`src/rtl/word_stat_pkg.sv`:
```
// Shared types and helpers for the word_stat_counter keyword path.
// Case handling is selected in word_stat_counter via WORD_STAT_CASE_SENSITIVE_EN.
package word_stat_pkg;

    typedef enum logic [1:0] {
        ST_GAP   = 2'd0,
        ST_MATCH = 2'd1,
        ST_MISS  = 2'd2
    } state_t;

    localparam logic [7:0] ASCII_UC_A     = 8'h41;
    localparam logic [7:0] ASCII_UC_Z     = 8'h5A;
    localparam logic [7:0] ASCII_LC_A     = 8'h61;
    localparam logic [7:0] ASCII_LC_Z     = 8'h7A;
    localparam logic [7:0] CASE_FOLD_MASK = 8'hDF;

    function automatic logic is_letter(input logic [7:0] c);
        return ((c >= ASCII_UC_A) && (c <= ASCII_UC_Z)) ||
               ((c >= ASCII_LC_A) && (c <= ASCII_LC_Z));
    endfunction

    function automatic logic [7:0] fold_case(input logic [7:0] c);
        return c & CASE_FOLD_MASK;
    endfunction

endpackage

```
`src/rtl/word_stat_pat.sv`:
```
// Pattern register file: append-only write port, length/full tracking and a
// combinational read of one character at the FSM's current word position.
module word_stat_pat
    import word_stat_pkg::*;
#(
    parameter int MAX_LEN = 8,
    parameter int LEN_W   = $clog2(MAX_LEN + 1)
) (
    input  logic             clk,
    input  logic             rst_n,
    input  logic             clr,
    input  logic             we,
    input  logic [7:0]       wr_char,
    input  logic [LEN_W-1:0] rd_idx,
    output logic [7:0]       rd_char,
    output logic [LEN_W-1:0] pat_len,
    output logic             full
);

    localparam int               IDX_W   = (MAX_LEN > 1) ? $clog2(MAX_LEN) : 1;
    localparam logic [LEN_W-1:0] LEN_MAX = LEN_W'(MAX_LEN);

    logic [MAX_LEN-1:0][7:0] pat;
    logic [IDX_W-1:0]        wr_sel;
    logic [IDX_W-1:0]        rd_sel;

    assign full   = (pat_len == LEN_MAX);
    assign wr_sel = pat_len[IDX_W-1:0];
    assign rd_sel = rd_idx[IDX_W-1:0];

    // idx can sit at pat_len == MAX_LEN after a full-length prefix; read 0 there.
    assign rd_char = (rd_idx < LEN_MAX) ? pat[rd_sel] : 8'h00;

    always_ff @(posedge clk or negedge rst_n) begin
        if (!rst_n) begin
            pat     <= '0;
            pat_len <= '0;
        end else if (clr) begin
            pat_len <= '0;
        end else if (we && !full) begin
            pat[wr_sel] <= wr_char;
            pat_len     <= pat_len + 1'b1;
        end
    end

endmodule

```
`src/rtl/word_stat_counter.sv`:
```
// Streaming keyword counter: splits ASCII input into letter-run words and counts
// words equal to a programmable pattern. WORD_STAT_CASE_SENSITIVE_EN disables case folding.
module word_stat_counter
    import word_stat_pkg::*;
#(
    parameter int MAX_LEN = 8,
    parameter int CNT_W   = 8
) (
    input  logic             clk,
    input  logic             rst_n,
    input  logic             in_valid,
    input  logic [7:0]       in_char,
    input  logic             in_last,
    input  logic             cfg_clr,
    input  logic             cfg_we,
    input  logic [7:0]       cfg_char,
    output logic [CNT_W-1:0] count,
    output logic             match,
    output logic             overflow,
    output logic             cfg_full
);

    localparam int LEN_W = $clog2(MAX_LEN + 1);

    state_t           state, state_nxt;
    logic [LEN_W-1:0] idx, idx_nxt, idx_inc;
    logic [LEN_W-1:0] pat_len;
    logic [7:0]       pat_char;
    logic             letter;
    logic             char_eq;
    logic             step_ok;
    logic             hit;
    logic             sat;

    word_stat_pat #(
        .MAX_LEN (MAX_LEN),
        .LEN_W   (LEN_W)
    ) u_pat (
        .clk     (clk),
        .rst_n   (rst_n),
        .clr     (cfg_clr),
        .we      (cfg_we),
        .wr_char (cfg_char),
        .rd_idx  (idx),
        .rd_char (pat_char),
        .pat_len (pat_len),
        .full    (cfg_full)
    );

    assign letter = is_letter(in_char);

`ifdef WORD_STAT_CASE_SENSITIVE_EN
    assign char_eq = (in_char == pat_char);
`else
    assign char_eq = (fold_case(in_char) == fold_case(pat_char));
`endif

    // idx is 0 in GAP, so the same test covers the first letter and later ones.
    assign step_ok = (state != ST_MISS) && (idx < pat_len) && char_eq;
    assign idx_inc = idx + 1'b1;
    assign sat     = &count;

    always_comb begin
        state_nxt = state;
        idx_nxt   = idx;
        hit       = 1'b0;
        if (cfg_clr) begin
            state_nxt = ST_GAP;
            idx_nxt   = '0;
        end else if (cfg_we) begin
            // The pattern may change under a partial word, so that word is void.
            if (state != ST_GAP) begin
                state_nxt = ST_MISS;
                idx_nxt   = '0;
            end
        end else if (in_valid) begin
            if (letter) begin
                if (in_last) begin
                    hit       = step_ok && (idx_inc == pat_len);
                    state_nxt = ST_GAP;
                    idx_nxt   = '0;
                end else if (step_ok) begin
                    state_nxt = ST_MATCH;
                    idx_nxt   = idx_inc;
                end else begin
                    state_nxt = ST_MISS;
                    idx_nxt   = '0;
                end
            end else begin
                hit       = (state == ST_MATCH) && (idx == pat_len);
                state_nxt = ST_GAP;
                idx_nxt   = '0;
            end
        end
    end

    always_ff @(posedge clk or negedge rst_n) begin
        if (!rst_n) begin
            state <= ST_GAP;
            idx   <= '0;
        end else begin
            state <= state_nxt;
            idx   <= idx_nxt;
        end
    end

    // Pulse only on a real increment; a saturated hit just flags overflow.
    always_ff @(posedge clk or negedge rst_n) begin
        if (!rst_n) begin
            count    <= '0;
            match    <= 1'b0;
            overflow <= 1'b0;
        end else begin
            match <= hit && !sat;
            if (hit) begin
                if (sat) overflow <= 1'b1;
                else     count    <= count + 1'b1;
            end
        end
    end

endmodule

```
`config.mk`:
```
export PLATFORM = ihp-sg13g2
export DESIGN_NAME = word_stat_counter
export DESIGN_NICKNAME = d
export VERILOG_FILES = /design/src/rtl/word_stat_pkg.sv /design/src/rtl/word_stat_pat.sv /design/src/rtl/word_stat_counter.sv
export SDC_FILE = /design/constraint.sdc
export NUM_CORES = 1
export LEC_CHECK = 0
export ABC_AREA = 1
export BUFFER_PORTS_ARGS = -buffer_cell sg13g2_buf_2
export CAP_MARGIN = 20
export CORE_MARGIN = 25
export CORE_UTILIZATION = 55
export CTS_BUF_LIST = sg13g2_buf_8
export DETAILED_ROUTE_END_ITERATION = 6
export GPL_ROUTABILITY_DRIVEN = 0
export PLACE_DENSITY = 0.78
export SYNTH_ARGS = -nofsm -noshare
export SYNTH_HDL_FRONTEND = slang
export SYNTH_SLANG_ARGS = --single-unit
```
`constraint.sdc`:
```
create_clock -name clk -period 2 [get_ports clk]
set_clock_uncertainty 0.1 [all_clocks]
set_input_delay 0.4 -clock clk [delete_from_list [all_inputs] [get_ports clk]]
set_output_delay 0.4 -clock clk [all_outputs]
set_load 0.03 [all_outputs]
```
==> flow_metrics.tcl, run 1 <==
set metrics [dict create \
    die_h_um 168 \
    drive_above_1_share 0.170 \
    drt_iter0_markers 237 \
    yosysSeqAreaShare 0.490 \
    grt_use_total 0.0723 \
    hold_path.class "register to register" \
    wl_mm 14.5 \
    syn_area_per_cell_um2 14.7 \
    rows 30 \
    leakagePower_nw 353 \
    top_usage_layer "Metal2" \
    timing.slew.headroom 0.852 \
    clockBufferDepth 2 \
    finalCritPeriodShare 0.913 \
    syn-cell-area_um2 7600 \
    post-dp-hpwl_mm 11.1 \
    grt_start_max_net_pins 17 \
    start_util 0.572 \
    die_x_um 168 \
    place_ws_ns 0.0698 \
    fin_crit_ns 1.83 \
    io_buffers 30 \
    tns_ns 0 \
    drv_fanout 1 \
    tap_cells 0 \
    cts_tree "built" \
    violations "max-fanout violations" \
    cts-root-buf "buf_8" \
    synthCells 516 \
    grt_pass1_vias 3624 \
    min_from "overflow" \
    startpoint "idx[0]" \
    viasPerCell 6.22 \
    use_metal2 0.187 \
    cts_buffers 17 \
    use_metal3 0.110 \
    rr_startpoint "idx[0]" \
    clk_latency_ns 0.23 \
    end_kind "register" \
    ys_types 29 \
    diodes 0 \
    synth_nets 538 \
    placed_area_um2 7890 \
    max_cap_violations 0 \
    setup_violations 0 \
    cts.sinks 76 \
    io_pins 33 \
    status "finished, violations left" \
    drt-wirelength-per-cell_um 24.7 \
    start_kind "register" \
    area_growth_syn_to_layout_pct 9.88 \
    drcViolationCount 0 \
    grt-ovfl-total 0 \
    pwr_density_cell_nw_per_um2 459 \
    synth_flop_cell "dfrbpq_1" \
    arrival_ns 1.83 \
    num-nets-final 607 \
    dr_total_vias 3654 \
    num-fill-cells 701 \
    crit_path_max_fanout 7 \
    worst_pin_slew_ns 0.370 \
    crit_type "register to register" \
    final.setup.worst_slack_ns 0.174 \
    drtPass1Iterations 4 \
    antenna_found_initial 0 \
    fin_total_pwr_mw 3.83 \
    clkTransAtPathRegs_ns 0.03 \
    cp.required_ns 2.01 \
    cts-htree-levels 4 \
    ir_worst_vdd_v 0.00706 \
    grtUsagemetal4 0 \
    final_cell_area_um2 8350 \
    synth-seq-cells 76 \
    final-hold-violation-count 0 \
    rsz0062_at_grt "false" \
    route.antenna.remaining_nets 0 \
    drv_slew 0 \
    grt_first_pass_wirelength_mm 23.3 \
    coreArea_um2 13300 \
    dieArea_um2 28100 \
    max_clock_freq_mhz 548 \
    ys_warn_count 1 \
]
[repair_timing]
| item | CTS | global route |
|---|---|---|
| setup buffers | 0 | 4 |
| resized for setup | 0 | 4 |
| setup endpoints to repair | 0 | 12 |
| hold buffers | 0 | 0 |
[critical path, cell delays in order (launching register included)]
cell	delay, ns
dfrbpq_2	0.24
buf_1	0.15
buf_2	0.14
nand3_1	0.08
nand2_1	0.05
nor2_1	0.05
a21oi_2	0.07
nand2_1	0.06
nand2_1	0.04
nand3_1	0.10
nor2_2	0.12
nand3_1	0.11
nand2_2	0.09
nand3_1	0.08
buf_2	0.15
nand2_2	0.04
nand2_1	0.04
[cell usage after synthesis (6+ instances only)]
master,number,area [µm²]
buf_1,8,58.1
a21oi_1,40,363
nand2_1,97,704
buf_2,6,54.4
nor3_1,8,72.6
nor2b_1,7,63.5
nand2b_1,22,200
nand3_1,46,417
nand4_1,12,131
o21ai_1,46,417
xnor2_1,10,145
nor2_1,41,298
nor2_2,6,65.3
nand2_2,18,196
dfrbpq_1,76,3720
inv_1,43,234
[layer usage]
layer | wire (µm) | vias to the layer above
Metal1 | - | 1882
Metal2 | 7790 | 1684
Metal3 | 6230 | 88
Metal4 | 489 | 0
Metal5 | 0 | -
[layout make-up]
class | instances | area, µm² | share of cell area
Timing Repair Buffer | 73 | 626 | 0.0749
Clock inverter | 4 | 21.8 | 0.00261
Multi-Input combinational cell | 368 | 3280 | 0.393
Inverter | 49 | 296 | 0.0354
Clock buffer | 17 | 401 | 0.0480
Sequential cell | 76 | 3730 | 0.446
[registers in the layout (all words and copies together), names as in the netlist]
register       cells
match              1
overflow           1
count              8
u_pat.pat_len      4
idx                4
state              2
u_pat.pat         56
[power by group]
| group | total, mW | internal (mW) | switching [mW] |
|---|---|---|---|
| sequential | 2.41 | 2.34 | 0.0712 |
| combinational | 0.390 | 0.173 | 0.217 |
| clock | 1.04 | 0.624 | 0.411 |
| total | 3.83 | 3.13 | 0.699 |
[worst paths after layout]
kind	slack, ns	cells past startpoint	endpoint
worst max-delay path	0.17	16	count[3]
worst min-delay path	0.18	1	overflow
worst max register to register	0.17	16	count[3]
worst min register to register	0.18	1	overflow
max in group asynchronous	1.04	3	match
min in group asynchronous	0.25	1	u_pat.pat[34]
[cell usage in the layout, fill, tap and decap left out, drive strengths merged, types with 10 or more instances in the layout]
cell type,count
nand2,115
buf,90
dfrbpq,76
inv,53
nor2,47
nand3,46
o21ai,46
a21oi,42
nand2b,22
nand4,12
nor2b,11
xnor2,10
nor3,10
[stage by stage]
step / hold WS [ns] / util / std cells
2_1_floorplan: 0.166 / - / 516
3_3_place_gp: 0.172 / 0.594 / 562
3_5_place_dp: 0.176 / 0.594 / 562
4_1_cts: 0.185 / 0.626 / 583
5_1_grt: 0.193 / 0.629 / 587
6_report: 0.182 / 0.629 / 587
[kinds of logic (layout without fill, tap and decap cells)]
kind of cell | count (synthesis) | count (layout) | share of synthesized area
compound gates | 89 | 89 | 0.108
xor+xnor | 13 | 13 | 0.0248
buf+inv | 72 | 143 | 0.0785
flops | 76 | 76 | 0.490
simple gates | 266 | 266 | 0.299
(Power assumes the default switching activity.)
==> inputs of run 2 (changes only) <==
--- a/config.mk
+++ b/config.mk
@@ -5,7 +5,7 @@
 export SDC_FILE = /design/constraint.sdc
 export NUM_CORES = 1
 export LEC_CHECK = 0
-export ABC_AREA = 1
+export ABC_AREA = 0
 export BUFFER_PORTS_ARGS = -buffer_cell sg13g2_buf_2
 export CAP_MARGIN = 20
 export CORE_MARGIN = 25
==> run 2 against run 1 <==
The flow still finishes with violations (max-fanout violations). Global-route usage fell by 0.63 points. Utilization grew 0.15 points. Final area shrank 0.59%. Wire length down 9.6%. Count of clock-buffer cells in the layout did not move. Clock power about the same. Cell count decreased by 24%. Worst setup slack got worse by 0.030 ns. Combinational power shrank 19%. Sequential share of layout area up 0.22 points. Largest cell class unchanged. Non-clock buffer count up 15. First-iteration DRC count shrank 19%.
==> flow_metrics.tcl, run 2 <==
set metrics [dict create \
    num-nets-final 468 \
    drv_fanout 1 \
    max_cap_violations 0 \
    end_kind "register" \
    p_clk_frac 0.278 \
    post-dp-hpwl_mm 9.60 \
    synth_flop_cell "dfrbpq_1" \
    hold_path.class "register to register" \
    setup_violations 0 \
    slowest_stage "or4_1" \
    cts.sinks 76 \
    ys_top_cells_by_count "dfrbpq_1, mux2_1, nand2_1" \
    final_cell_area_um2 8300 \
    intPower_mw 3.08 \
    synth-seq-cells 76 \
    die_x_um 167 \
    postCtsHoldBufs 0 \
    clockBufferDepth 2 \
    cts_tree "built" \
    layout_commonest_cell "dfrbpq_1" \
    cts_buffers 17 \
    seq_power_share 0.636 \
    dieArea_um2 27800 \
    largestRegisters "u_pat.pat x56, count x8" \
    rr_startpoint "idx[0]" \
    clkTransAtPathRegs_ns 0.03 \
    viasPerCell 6.64 \
    wl_mm 13.1 \
    final-hold-violation-count 0 \
    grt_first_pass_wirelength_mm 20.8 \
    r2r_cells 11 \
    drt_iter0_markers 192 \
    ys_types 31 \
    rsz0062_at_grt "false" \
    fin_hold_ws_ns 0.182 \
    grt_pass1_vias 3033 \
    finalCritPeriodShare 0.928 \
    holdPathStages 1 \
    synth_top_area_frac 0.497 \
    syn-cell-area_um2 7500 \
    ys_warn_count 1 \
    dp.cells 423 \
    die_h_um 167 \
    min_to "overflow" \
    tap_cells 0 \
    start_kind "register" \
    netlist_top_cells_area "dfrbpq_1, mux2_1, mux4_1, nand2_1, buf_1" \
    final_cells 448 \
    min_from "overflow" \
    cts-root-buf "buf_8" \
    fin_crit_ns 1.86 \
    path_cells "buf_8 > buf_8 > mux4_1 > nor2_1 > nor4_1 > xnor2_1 > nand2_1 > buf_1 > or4_1 > a21oi_1 > a21o_1" \
    fin_util 0.630 \
    max_clock_freq_mhz 539 \
    drcViolationCount 0 \
    cp_slowest_stage_delay_ns 0.29 \
    synth_nets 398 \
    crit_top_cell "buf_8" \
    regMostFlops "u_pat.pat" \
    rows 30 \
    reg2reg_setup_slack_ns 0.14 \
    arrival_ns 1.86 \
    crit_path_max_fanout 8 \
    fin_total_pwr_mw 3.66 \
    diodes 0 \
    yosysMostFrequentCell "dfrbpq_1" \
    antenna_found_initial 0 \
    startpoint "idx[0]" \
    status "finished, violations left" \
    violations "max-fanout violations" \
    placed_area_um2 7850 \
    ir_worst_vdd_v 0.00697 \
    pwr_density_cell_nw_per_um2 441 \
    io_pins 33 \
    worst_pin_slew_ns 0.331 \
    leakagePower_nw 360 \
    cts-htree-levels 4 \
    yosysSeqAreaShare 0.497 \
    drt-wirelength-per-cell_um 29.3 \
    drtPass1Iterations 4 \
    start_util 0.569 \
    route.antenna.remaining_nets 0 \
    dr_total_vias 2975 \
    drive_above_1_share 0.138 \
    clk_latency_ns 0.23 \
    largest_register_ffs 56 \
    switching_share 0.159 \
    power_switching_mw 0.582 \
    synthCells 376 \
    place_ws_ns 0.0878 \
    coreArea_um2 13200 \
    timing.slew.headroom 0.868 \
    pwr-share-comb 0.086 \
    crit_type "register to register" \
    area_growth_syn_to_layout_pct 10.8 \
    synth_area_leader_cell "dfrbpq_1" \
    final_cell_mix "dfrbpq_1, mux2_1, buf_1, buf_2" \
    grt_start_max_net_pins 17 \
    grt_use_total 0.0660 \
    reg2reg_to "idx[1]" \
    drv_slew 0 \
    io_buffers 30 \
    syn_area_per_cell_um2 19.9 \
    grt-ovfl-total 0 \
    final.setup.worst_slack_ns 0.144 \
    cp.required_ns 2.00 \
    tns_ns 0 \
]
[run 2: changes by cell type in the layout (fill, tap and decap cells not counted), moves of 9 or more]
cell     before  now
nand2_1      97   24
o21ai_1      46   10
nor2_1       41   22
nand3_1      46   10
nor3_1        8   17
mux2_1        0   68
buf_1        31   45
inv_1        47   13
a21oi_1      40   11
nand2_2      18    0
mux4_1        0    9
[run 2: critical path, delay by kind of cell (launching register included)]
family / cells / cell delay, ns
xor+xnor: 1 / 0.13
mux: 1 / 0.21
compound gates: 2 / 0.19
buf+inv: 3 / 0.29
simple gates: 4 / 0.62
flops: 1 / 0.19
[run 2: logic make-up (layout without fill, tap and decap cells)]
family	after synthesis	count (layout)	share of synthesized area
xor+xnor	14	14	0.0271
flops	76	76	0.497
simple gates	134	134	0.161
mux	77	77	0.210
compound gates	29	29	0.0397
buf+inv	46	118	0.0649
[run 2: per-layer routing]
layer	vias up	track usage	wire length (µm)
Metal2	1384	0.168	6980
Metal5	-	0	0
Metal3	67	0.103	5800
Metal1	1524	-	-
Metal4	0	0	338
[run 2: worst max-delay path by stage]
| stage | endpoint | depth (start not counted) |
|---|---|---|
| after floorplan | count[0] | 11 |
| after global placement | count[7] | 10 |
| after detailed placement | count[5] | 12 |
| after CTS | count[5] | 12 |
| after global routing | count[3] | 13 |
| final | idx[1] | 11 |
[run 2: layout make-up]
type,count,area (µm²)
fill,628,4870
sequential,76,3720
multi-input combinational,254,3290
timing repair buffer,88,818
clock buffer,17,401
inverter,9,49.0
clock inverter,4,21.8
[run 2: what timing repair did]
item                                   CTS  global route
endpoints found under the hold margin    0             0
setup endpoints to repair                0            11
setup buffers                            0             4
resized for setup                        0             1
[run 2: power by group through the flow]
stage	combinational (mW)	sequential, mW	clock, mW
after global placement	0.303	2.34	0
after detailed placement	0.310	2.35	0
after floorplan	0.229	2.33	0
final	0.314	2.33	1.02
after global routing	0.345	2.34	1.10
after CTS	0.313	2.33	1.03
==> inputs of run 3 (changes only) <==
--- a/config.mk
+++ b/config.mk
@@ -8,7 +8,6 @@
 export ABC_AREA = 0
 export BUFFER_PORTS_ARGS = -buffer_cell sg13g2_buf_2
 export CAP_MARGIN = 20
-export CORE_MARGIN = 25
 export CORE_UTILIZATION = 55
 export CTS_BUF_LIST = sg13g2_buf_8
 export DETAILED_ROUTE_END_ITERATION = 6
==> run 3 against run 2 <==
Global-route usage up 1.3 points. Count of clock-buffer cells in the layout unchanged. First-iteration DRC count increased by 16%. Combinational power barely moved. Final area is 1.1% lower. Sequential cell count is the same. The flow still finishes with violations (max-fanout violations). Via count rose by 0.91%. Total power grew 0.12%. Sequential power about the same.
==> flow_metrics.tcl, run 3 (synthesis results as in run 2) <==
set metrics [dict create \
    timing.slew.headroom 0.869 \
    cts-htree-levels 4 \
    intPower_mw 3.08 \
    regMostFlops "u_pat.pat" \
    grt_use_total 0.0790 \
    leakagePower_nw 366 \
    route.antenna.remaining_nets 0 \
    drtPass1Iterations 4 \
    end_kind "register" \
    dieArea_um2 23000 \
    cts_buffers 17 \
    critPathBufInv 3 \
    dr_total_vias 3002 \
    worstSetupPathDepth 11 \
    path_cells "buf_2 > xor2_1 > nor3_1 > a221oi_1 > nand4_1 > and2_1 > nor4_2 > buf_2 > buf_1 > mux2_1 > nand3_1" \
    grt_pass1_vias 3112 \
    antenna_found_initial 0 \
    largestRegisters "u_pat.pat x56, count x8" \
    wl_metal4_um 525 \
    coreArea_um2 13200 \
    switching_share 0.160 \
    worst_pin_slew_ns 0.328 \
    setup_violations 0 \
    die_x_um 152 \
    io_buffers 30 \
    violations "max-fanout violations" \
    cp.required_ns 2.00 \
    pwr-share-comb 0.086 \
    cts.sinks 76 \
    final_cell_mix "dfrbpq_1, mux2_1, buf_1, buf_2, nand2_1" \
    regArea_um2 3720 \
    grt_start_max_net_pins 17 \
    tns_ns 0 \
    slowest_stage "dfrbpq_1" \
    postCtsHoldBufs 0 \
    dp.cells 420 \
    clkTransAtPathRegs_ns 0.03 \
    drcViolationCount 0 \
    power_switching_mw 0.586 \
    crit_path_max_fanout 6 \
    drv_slew 0 \
    ir_worst_vdd_v 0.00515 \
    final_cells 444 \
    holdPathStages 1 \
    pwr_density_cell_nw_per_um2 446 \
    cp_slowest_stage_delay_ns 0.27 \
    hold_path.class "register to register" \
    max_clock_freq_mhz 530 \
    die_h_um 152 \
    wl_mm 12.9 \
    multi_input_area_um2 3290 \
    io_pins 33 \
    seq_power_share 0.636 \
    drt-wirelength-per-cell_um 29.1 \
    fin_crit_ns 1.89 \
    clk_latency_ns 0.23 \
    final.setup.worst_slack_ns 0.114 \
    rows 30 \
    cts_tree "built" \
    crit_type "register to register" \
    fin_util 0.624 \
    largest_register_ffs 56 \
    r2r_cells 11 \
    p_clk_frac 0.278 \
    final-hold-violation-count 0 \
    num-fill-cells 618 \
    layout_commonest_cell "dfrbpq_1" \
    diodes 0 \
    area_growth_syn_to_layout_pct 9.56 \
    drive_above_1_share 0.131 \
    cts-root-buf "buf_8" \
    num-nets-final 464 \
    viasPerCell 6.76 \
    metal3_wirelength_mm 5.61 \
    crit_top_cell "buf_2" \
    fin_total_pwr_mw 3.66 \
    start_kind "register" \
    finalCritPeriodShare 0.943 \
    start_util 0.569 \
    drv_fanout 1 \
    post-dp-hpwl_mm 9.48 \
    grt-ovfl-total 0 \
    grt_first_pass_wirelength_mm 20.7 \
    path_delay_family "simple AND/OR/NAND/NOR gates" \
    tap_cells 0 \
    arrival_ns 1.89 \
    clockBufferDepth 2 \
    rsz0062_at_grt "false" \
    wl_metal2_mm 6.79 \
    max_cap_violations 0 \
    place_ws_ns 0.0417 \
    status "finished, violations left" \
    drt_iter0_markers 222 \
]
run 3: cell count changes in the layout (fill, tap and decap cells not counted), sizes merged:
cell | before | now
buf | 105 | 101
run 3: layer usage:
metal | track usage | share of wire | vias up
Metal2 | 0.206 | 0.52 | 1392
Metal5 | 0 | 0.00031 | -
Metal4 | 0.00118 | 0.041 | 2
Metal3 | 0.120 | 0.43 | 89
Metal1 | - | - | 1519
run 3: what timing repair did:
action                     4_1_cts  5_1_grt
setup endpoints to repair        0       12
setup buffers                    0        3
resized for setup                0        2
run 3: cell type report:
class                      count  share of cell area
multi-input combinational    254               0.400
clock inverter                 4             0.00265
sequential                    76               0.454
inverter                       9             0.00596
timing repair buffer          84              0.0888
clock buffer                  17              0.0488
run 3: stage by stage:
step | hold WS, ns | cell area [µm²]
after floorplan | 0.187 | 7500
after global placement | 0.172 | 7760
after detailed placement | 0.182 | 7760
after CTS | 0.189 | 8180
after global routing | 0.192 | 8210
final | 0.183 | 8210
run 3: worst paths after layout:
kind / start / endpoint / slack, ns
max: idx[2] / count[0] / 0.11
min: overflow / overflow / 0.18
max reg2reg: idx[2] / count[0] / 0.11
min reg2reg: overflow / overflow / 0.18
max in group asynchronous: rst_n / count[1] / 0.93
min in group asynchronous: rst_n / u_pat.pat[7] / 0.32
run 3: power groups by stage:
| stage | Clock, mW | Combinational [mW] | Sequential (mW) |
|---|---|---|---|
| floorplan | 0 | 0.229 | 2.33 |
| global placement | 0 | 0.300 | 2.34 |
| detailed placement | 0 | 0.309 | 2.35 |
| CTS | 1.03 | 0.312 | 2.33 |
| global route | 1.10 | 0.344 | 2.34 |
| finish | 1.02 | 0.314 | 2.33 |
